File: config.mk
export PLATFORM = ihp-sg13g2
export DESIGN_NAME = stopwatch_ctrl_flat
export DESIGN_NICKNAME = d
export VERILOG_FILES = /design/src/rtl/stopwatch_if.sv /design/src/rtl/stopwatch_ctrl.sv /design/src/flat_wrapper.sv
export SDC_FILE = /design/constraint.sdc
export NUM_CORES = 1
export LEC_CHECK = 0
export BUFFER_PORTS_ARGS = -buffer_cell sg13g2_buf_2
export CORE_ASPECT_RATIO = 0.6
export CORE_UTILIZATION = 58
export DETAILED_ROUTE_END_ITERATION = 6
export PLACE_DENSITY = 0.82
export SLEW_MARGIN = 20
export SYNTH_ARGS = -nofsm -noshare
export SYNTH_HDL_FRONTEND = slang
export SYNTH_SLANG_ARGS = --single-unit
File: constraint.sdc
create_clock -name clk -period 1.67 [get_ports clk]
set_input_delay 0.167 -clock clk [delete_from_list [all_inputs] [get_ports clk]]
set_output_delay 0.167 -clock clk [all_outputs]
set_load 0.01 [all_outputs]
File: src/rtl/stopwatch_if.sv
// Stopwatch control/display bundle between the divider/buttons and the display path.
// The master drives tick and buttons; the slave (controller) drives digits and status.
interface stopwatch_if;
  logic       tick;
  logic       btn_ss;
  logic       btn_lap;
  logic       btn_clr;
  logic [3:0] sec_u;
  logic [3:0] sec_t;
  logic [3:0] min_u;
  logic [3:0] min_t;
  logic       running;
  logic       lap_active;
  logic       max_pulse;

  modport master (
    output tick, btn_ss, btn_lap, btn_clr,
    input  sec_u, sec_t, min_u, min_t, running, lap_active, max_pulse
  );

  modport slave (
    input  tick, btn_ss, btn_lap, btn_clr,
    output sec_u, sec_t, min_u, min_t, running, lap_active, max_pulse
  );
endinterface

File: src/rtl/stopwatch_ctrl.sv
// BCD mm:ss stopwatch controller: IDLE/RUN/LAP/PAUSED FSM, tick prescaler and lap latch.
// All outputs are registered; the display shows the lap latch while in LAP.
module stopwatch_ctrl #(
  parameter bit          HOLD_AT_MAX   = 1'b0,
  parameter int unsigned TICKS_PER_SEC = 1
) (
  input logic        clk,
  input logic        reset,
  stopwatch_if.slave bus
);

  localparam int unsigned PW = (TICKS_PER_SEC > 1) ? $clog2(TICKS_PER_SEC) : 1;
  localparam logic [PW-1:0] PrescLast = PW'(TICKS_PER_SEC - 1);

  typedef enum logic [1:0] {StIdle, StRun, StLap, StPaused} state_e;

  state_e          state_q, state_d;
  logic [15:0]     cnt_q, cnt_d;
  logic [15:0]     latch_q, latch_d;
  logic [PW-1:0]   presc_q, presc_d;
  logic            ss_prev_q, lap_prev_q, clr_prev_q;
  logic [15:0]     disp_q, disp_d;
  logic            running_q, running_d;
  logic            lap_act_q, lap_act_d;
  logic            max_q, max_d;

  logic [15:0]     cnt_inc;
  logic            at_max, qual;
  logic            clr_e, ss_e, lap_e;

  // One edge per cycle, clr > ss > lap.
  assign clr_e  = bus.btn_clr & ~clr_prev_q;
  assign ss_e   = bus.btn_ss & ~ss_prev_q & ~clr_e;
  assign lap_e  = bus.btn_lap & ~lap_prev_q & ~clr_e & ~ss_e;
  assign qual   = bus.tick & ((state_q == StRun) | (state_q == StLap));
  assign at_max = (cnt_q == 16'h5959);

  // cnt layout: {min_t, min_u, sec_t, sec_u}
  always_comb begin
    cnt_inc = cnt_q;
    if (cnt_q[3:0] != 4'd9) begin
      cnt_inc[3:0] = cnt_q[3:0] + 4'd1;
    end else begin
      cnt_inc[3:0] = 4'd0;
      if (cnt_q[7:4] != 4'd5) begin
        cnt_inc[7:4] = cnt_q[7:4] + 4'd1;
      end else begin
        cnt_inc[7:4] = 4'd0;
        if (cnt_q[11:8] != 4'd9) begin
          cnt_inc[11:8] = cnt_q[11:8] + 4'd1;
        end else begin
          cnt_inc[11:8] = 4'd0;
          if (cnt_q[15:12] != 4'd5) cnt_inc[15:12] = cnt_q[15:12] + 4'd1;
          else                      cnt_inc[15:12] = 4'd0;
        end
      end
    end
  end

  always_comb begin
    state_d = state_q;
    cnt_d   = cnt_q;
    latch_d = latch_q;
    presc_d = presc_q;
    max_d   = 1'b0;
    if (clr_e) begin
      state_d = StIdle;
      cnt_d   = '0;
      latch_d = '0;
      presc_d = '0;
    end else begin
      if (qual) begin
        if (presc_q == PrescLast) begin
          presc_d = '0;
          if (at_max) begin
            max_d = 1'b1;
            cnt_d = HOLD_AT_MAX ? cnt_q : 16'h0000;
          end else begin
            cnt_d = cnt_inc;
          end
        end else begin
          presc_d = presc_q + PW'(1);
        end
      end
      unique case (state_q)
        StIdle:   if (ss_e) state_d = StRun;
        StRun: begin
          if (ss_e) begin
            state_d = StPaused;
          end else if (lap_e) begin
            state_d = StLap;
            latch_d = cnt_d;  // capture includes this cycle's increment
          end
        end
        StLap: begin
          if (ss_e)       state_d = StPaused;
          else if (lap_e) state_d = StRun;
        end
        StPaused: if (ss_e) state_d = StRun;
      endcase
      if (HOLD_AT_MAX && max_d) state_d = StPaused;
    end
    running_d = (state_d == StRun) || (state_d == StLap);
    lap_act_d = (state_d == StLap);
    disp_d    = (state_d == StLap) ? latch_d : cnt_d;
  end

  always_ff @(posedge clk or posedge reset) begin
    if (reset) begin
      state_q    <= StIdle;
      cnt_q      <= '0;
      latch_q    <= '0;
      presc_q    <= '0;
      // Held-high buttons across reset release must not look like a press.
      ss_prev_q  <= 1'b1;
      lap_prev_q <= 1'b1;
      clr_prev_q <= 1'b1;
      disp_q     <= '0;
      running_q  <= 1'b0;
      lap_act_q  <= 1'b0;
      max_q      <= 1'b0;
    end else begin
      state_q    <= state_d;
      cnt_q      <= cnt_d;
      latch_q    <= latch_d;
      presc_q    <= presc_d;
      ss_prev_q  <= bus.btn_ss;
      lap_prev_q <= bus.btn_lap;
      clr_prev_q <= bus.btn_clr;
      disp_q     <= disp_d;
      running_q  <= running_d;
      lap_act_q  <= lap_act_d;
      max_q      <= max_d;
    end
  end

  assign bus.sec_u      = disp_q[3:0];
  assign bus.sec_t      = disp_q[7:4];
  assign bus.min_u      = disp_q[11:8];
  assign bus.min_t      = disp_q[15:12];
  assign bus.running    = running_q;
  assign bus.lap_active = lap_act_q;
  assign bus.max_pulse  = max_q;

endmodule

File: src/flat_wrapper.sv
// flat-port wrapper written by rule: the top's interface ports become plain ports
module stopwatch_ctrl_flat 
#(
  parameter bit          HOLD_AT_MAX   = 1'b0,
  parameter int unsigned TICKS_PER_SEC = 1
)
  (clk, reset, bus_tick, bus_btn_ss, bus_btn_lap, bus_btn_clr, bus_sec_u, bus_sec_t, bus_min_u, bus_min_t, bus_running, bus_lap_active, bus_max_pulse);
  stopwatch_if bus_i ();
  input logic clk;
  input logic reset;
  input wire logic [$bits(bus_i.tick)-1:0] bus_tick;
  input wire logic [$bits(bus_i.btn_ss)-1:0] bus_btn_ss;
  input wire logic [$bits(bus_i.btn_lap)-1:0] bus_btn_lap;
  input wire logic [$bits(bus_i.btn_clr)-1:0] bus_btn_clr;
  output wire logic [$bits(bus_i.sec_u)-1:0] bus_sec_u;
  output wire logic [$bits(bus_i.sec_t)-1:0] bus_sec_t;
  output wire logic [$bits(bus_i.min_u)-1:0] bus_min_u;
  output wire logic [$bits(bus_i.min_t)-1:0] bus_min_t;
  output wire logic [$bits(bus_i.running)-1:0] bus_running;
  output wire logic [$bits(bus_i.lap_active)-1:0] bus_lap_active;
  output wire logic [$bits(bus_i.max_pulse)-1:0] bus_max_pulse;
  assign bus_i.tick = bus_tick;
  assign bus_i.btn_ss = bus_btn_ss;
  assign bus_i.btn_lap = bus_btn_lap;
  assign bus_i.btn_clr = bus_btn_clr;
  assign bus_sec_u = bus_i.sec_u;
  assign bus_sec_t = bus_i.sec_t;
  assign bus_min_u = bus_i.min_u;
  assign bus_min_t = bus_i.min_t;
  assign bus_running = bus_i.running;
  assign bus_lap_active = bus_i.lap_active;
  assign bus_max_pulse = bus_i.max_pulse;
  stopwatch_ctrl #(.HOLD_AT_MAX(HOLD_AT_MAX), .TICKS_PER_SEC(TICKS_PER_SEC)) u_core (.clk(clk), .reset(reset), .bus(bus_i));
endmodule
==> impl_metrics.toml, run 1 <==
[run_status]
outcome = "finished, final reports clean"

[timing]
tightest_slew_ps = 396
hold_viol = 0
fmax_ghz = 0.711
drv_fanout = 0
slew_violations = 0
skew_ps = 8.88
min_period_over_period_pct = 84.2
timing.final.ws_setup_ps = 263
rsz0062_at_grt = "false"
slew_headroom_pct = 84.2
fin_crit_ps = 1410
tns_ps = 0
holdWs_ps = 59.7
finalSetupViolations = 0

[placed_design]
hpwl_um = 5610
dpl_worst_slack_ps = 291
gp_congestion = 0.453
placed_area_mm2 = 0.00488
io_buffers = 24

[synthesis]
avgSynthCellArea_um2 = 18.3
synthTopCellsByArea = "dfrbpq_1 (60%), o21ai_1 (6.2%), a21oi_1 (5.0%)"
yosysWarnings = 1
synth-seq-cells = 56
netlist_area_mm2 = 0.00455
synth_cells = 249
synthTopCellsByCount = "dfrbpq_1 (56), o21ai_1 (31), nor2_1 (26)"
synth_top_flop_cell = "dfrbpq_1"
synth_top_area_share_pct = 60.4
ys_types = 26
synth_seq_area_share_pct = 60.4
synth.net_count = 255
yosysMostFrequentCell = "dfrbpq_1"
yosysTopAreaCell = "dfrbpq_1"

[worst_setup_path]
startpoint_type = "register"
crit_path_max_fanout = 8
worstPathCellList = "xor2_1 -> nor2b_2 -> buf_1 -> nand3_1 -> xor2_1 -> a221oi_1"
critPathRequiredTime_ps = 1750
crit_top_cell = "xor2_1"
cp.arrival_ps = 1490
slowest_stage = "dfrbpq_1"
critPathKind = "register to register"
rrSetupSlack_ps = 260
max_stage_delay_ps = 260
rr_worst_depth = 6
cp-end-kind = "register"

[clock_network]
clk_pin_slew_worst_paths_ps = 50
insertion_delay_ps = 230
cts_buffers = 9
clock-sinks = 56
post_cts_resized = 0
cts_hold_buf = 0
root_buffer = "buf_4"
cts_tree = "built"
postCtsSetupBuffers = 0
cts_buffer_depth = 2
htreeDepth = 3

[drt]
ant_nets = 0
totalWireLength_um = 7270
vias = 1906
drt_iter0_drc = 143
wl_per_cell_um = 24.5
vias_per_cell = 6.42
drcViolationCount = 0
drt_pass1_iterations = 4

[pwr]
total_power_mw = 2.76
peakVddDrop_mv = 4.88
leakage_nw = 170
powerDensity_mw_per_mm2 = 551

[global_route]
grt_pass1_vias = 1923
grt_antenna_before_repair = 0
grtUsageTotal_pct = 6.84
overflow = 0
grt_max_degree = 9
grt_pass1_wl_um = 12000

[floorplan]
die-area_mm2 = 0.0155
die_x_um = 149
tap_cells = 0
num_rows = 17
fp.dieH_um = 104
coreArea_mm2 = 0.00731
start_util_pct = 62.2
io_pins = 25

[cells_and_area]
final_nets = 305
fillers = 345
drive_gt1_share_pct = 12.5
diodes = 0
fin_area_mm2 = 0.00501
syn_to_final_growth_pct = 10.3

[flow_run]
cap_violations = 0

[min_path]
hold_depth = 2
hold_path_class = "primary input to register"
## layout by cell type (no fill, tap or decap), types with 3 or more instances in the layout
cell	netlist	routed
nor2_1	26	26
a21oi_1	25	25
and3_1	3	3
nand2_1	14	14
mux2_1	6	6
nor3_1	4	4
nand4_1	7	7
dfrbpq_1	56	56
a221oi_1	4	4
buf_2	0	25
xor2_1	6	6
o21ai_1	31	31
nand3_1	9	9
nand2b_1	8	8
xnor2_1	4	4
a22oi_1	3	3
buf_1	12	25
buf_4	0	10
inv_1	12	12
nor2b_1	5	5
and2_1	7	7
## logic make-up (layout without fill, tap and decap cells)
kind of cell	after synthesis	count (layout)	share of synthesized area, %
DFF	56	56	60.4
buffers and inverters	24	72	3.35
and+or+nand+nor	89	89	17.2
muxes	6	6	2.40
AOI/OAI and AO/OA	64	64	13.5
xor gates and xnor gates	10	10	3.19
## registers in the layout, summed over array words and instances, names as in the netlist
signal,cells
u_core.cnt_q,16
u_core.disp_q,16
u_core.latch_q,16
u_core.state_q,2
u_core.bus.lap_active,1
u_core.bus.max_pulse,1
u_core.bus.running,1
u_core.clr_prev_q,1
u_core.lap_prev_q,1
u_core.ss_prev_q,1
## critical path, delay by kind of cell, from the launching register on
kind / cells / cell delay, ps
and+or+nand+nor: 2 / 310
buffers and inverters: 1 / 170
AOI/OAI and AO/OA: 1 / 160
xor gates and xnor gates: 2 / 360
DFF: 1 / 260
## final cells by class
| type | count | area, um2 | area share [%] |
|---|---|---|---|
| timing repair buffer | 51 | 423 | 8.44 |
| clock buffer | 9 | 131 | 2.61 |
| inverter | 12 | 65.3 | 1.30 |
| multi-input combinational | 169 | 1650 | 32.9 |
| sequential | 56 | 2740 | 54.7 |
## worst paths after layout
check                                                 start                      endpoint
worst max-delay path            u_core.state_q[0]$_DFF_PP0_  u_core.latch_q[10]$_DFF_PP0_
worst min-delay path                            bus_btn_lap   u_core.lap_prev_q$_DFF_PP1_
worst max register to register  u_core.state_q[0]$_DFF_PP0_  u_core.latch_q[10]$_DFF_PP0_
worst min register to register  u_core.latch_q[9]$_DFF_PP0_   u_core.latch_q[9]$_DFF_PP0_
max in group asynchronous                             reset    u_core.disp_q[7]$_DFF_PP0_
min in group asynchronous                             reset    u_core.disp_q[0]$_DFF_PP0_
## where the power goes
part / switching (mW) / internal, mW
Clock: 0.261 / 0.199
Sequential: 0.0532 / 1.98
Combinational: 0.149 / 0.118
Total: 0.463 / 2.30
## metal layers
metal	track usage [%]	up-vias	wire, um
Metal4	0.0595	4	236
Metal2	16.2	857	3570
Metal1	-	1000	-
Metal3	11.6	45	3430
Metal5	0	-	29
## metrics by stage
step,cells,util (%)
after floorplan,249,-
after global placement,288,66.8
after detailed placement,288,66.8
after CTS,297,68.6
after global routing,297,68.6
final,297,68.6
No activity file was read; power rests on OpenSTA's default activity.
==> run 2: changes to the inputs <==
==> constraint.sdc (replaced) <==
create_clock -name clk -period 1.38 [get_ports clk]
set_input_delay 0.138 -clock clk [delete_from_list [all_inputs] [get_ports clk]]
set_output_delay 0.138 -clock clk [all_outputs]
set_load 0.01 [all_outputs]
==> run 2 against run 1 <==
Setup slack got worse by 130 ps. Non-clock buffer count up 4. Largest cell class unchanged. Die area did not move. Count of clock-buffer cells in the layout unchanged. Flip-flop and latch count unchanged. Critical path type unchanged. Total power is 21% higher. Critical path depth decreased by 1. Via count up 2.0%. Final cell count is 1.3% higher.
==> impl_metrics.toml, run 2 (synthesis results as in run 1) <==
[global_route]
use_metal2_pct = 16.0
grt_antenna_before_repair = 0
grt_util_metal4_pct = 0
busiest_layer = "Metal2"
use_metal3_pct = 11.7
grt_max_degree = 9
grtUsageTotal_pct = 6.81
grt_pass1_wl_um = 11600
overflow = 0
grt_pass1_vias = 1916

[timing]
finalSetupViolations = 0
fmax_ghz = 0.801
min_period_over_period_pct = 90.5
tns_ps = 0
fin_crit_ps = 1250
rsz0062_at_grt = "false"
skew_ps = 6.22
slew_headroom_pct = 89.5
hold_viol = 0
drv_fanout = 0
slew_violations = 0
tightest_slew_ps = 263

[pwr]
leakage_nw = 167
powerDensity_mw_per_mm2 = 658
peakVddDrop_mv = 7.23

[floorplan]
fp.dieH_um = 104
tap_cells = 0
start_util_pct = 62.2
io_pins = 25
coreArea_mm2 = 0.00731
die-area_mm2 = 0.0155
num_rows = 17
die_x_um = 149

[worst_setup_path]
startpoint_type = "register"
critPathTopFamily = "simple AND/OR/NAND/NOR gates"
crit_path_max_fanout = 7
worstPathCellList = "xor2_1 -> nand3_1 -> nor3_2 -> mux2_1 -> a21oi_1"
critPathKind = "register to register"
critPathRequiredTime_ps = 1490
rr_worst_depth = 5
slowest_stage = "nand3_1"
startpoint = "u_core.state_q[0]$_DFF_PP0_"
cp.arrival_ps = 1360
max_stage_delay_ps = 260
critical_path_buf_inv_count = 0
path_depth = 5
cp-end-kind = "register"
r2r_start = "u_core.state_q[0]$_DFF_PP0_"

[cells_and_area]
seq_area_mm2 = 0.00275
reg_top3 = "u_core.cnt_q (16), u_core.disp_q (16), u_core.latch_q (16)"
drive_gt1_share_pct = 15.6
syn_to_final_growth_pct = 11.7
multiInputGateArea_mm2 = 0.00165
final_common_cell = "dfrbpq_1"
diodes = 0
final_cell_mix = "dfrbpq_1 (54), o21ai_1 (31), buf_2 (30)"
stdcell_count = 301
final_nets = 309
fillers = 336

[clock_network]
root_buffer = "buf_4"
cts_tree = "built"
clk_pin_slew_worst_paths_ps = 50
cts_buffers = 9
clock-sinks = 56
cts_hold_buf = 0
insertion_delay_ps = 240
cts_buffer_depth = 2
htreeDepth = 3

[drt]
wl_per_cell_um = 23.8
routed-wl-metal3_um = 3390
vias = 1944
drcViolationCount = 0
vias_per_cell = 6.46
drt_iter0_drc = 207
ant_nets = 0
wl_metal4_um = 165
totalWireLength_um = 7170
drt_pass1_iterations = 4
drt-metal2-wl_um = 3620

[placed_design]
gp_congestion = 0.453
io_buffers = 24
hpwl_um = 5480
place_inst = 289

[flow_run]
cap_violations = 0

[min_path]
hold_path_class = "primary input to register"
hold_depth = 2
min_from = "bus_btn_lap"

[run_status]
outcome = "finished, final reports clean"
[run 2: worst register-to-register path: cells and delay by family (launching register included)]
family / cells / stage delay [ps]
and+or+nand+nor: 2 / 400
DFF: 1 / 230
muxes: 1 / 220
xor gates and xnor gates: 1 / 190
AOI/OAI and AO/OA: 1 / 80
[run 2: area by class of cell]
class / count / area share (%)
Sequential cell: 56 / 54.1
Multi-Input combinational cell: 169 / 32.5
Timing Repair Buffer: 55 / 9.51
Clock buffer: 9 / 2.57
Inverter: 12 / 1.29
[run 2: per-stage QoR]
step	hold slack (ps)	cell area, um2	utilization (%)	worst slack (ps)	total power, mW
after floorplan	189	4550	-	52.7	2.68
after global placement	269	4920	67.3	147	2.80
after detailed placement	273	4920	67.3	90.0	2.82
after CTS	10.4	5050	69.1	64.8	3.35
after global routing	0.331	5070	69.4	14.0	3.47
final	27.3	5070	69.4	131	3.34
[run 2: worst paths after layout]
kind	endpoint	slack, ps
worst min register to register	u_core.latch_q[1]$_DFF_PP0_	300
worst max-delay path	u_core.disp_q[5]$_DFF_PP0_	130
worst max register to register	u_core.disp_q[5]$_DFF_PP0_	130
worst min-delay path	u_core.lap_prev_q$_DFF_PP1_	30
min in group asynchronous	u_core.cnt_q[9]$_DFF_PP0_	260
max in group asynchronous	u_core.disp_q[5]$_DFF_PP0_	800
[run 2: what timing repair did]
action                                  in CTS  in global routing
setup buffers                                0                  3
endpoints found under the setup margin       0                 11
gates resized for setup                      0                  2
[run 2: layer usage]
metal	part of all wire, %	up-vias
Metal1	-	1009
Metal2	50	892
Metal3	47	43
Metal4	2.3	0
Metal5	0	-
[run 2: power by group]
group          switching [mW]  internal (mW)  total [mW]
Combinational           0.183          0.150       0.332
Clock                   0.303          0.240       0.543
Sequential             0.0628           2.40        2.46
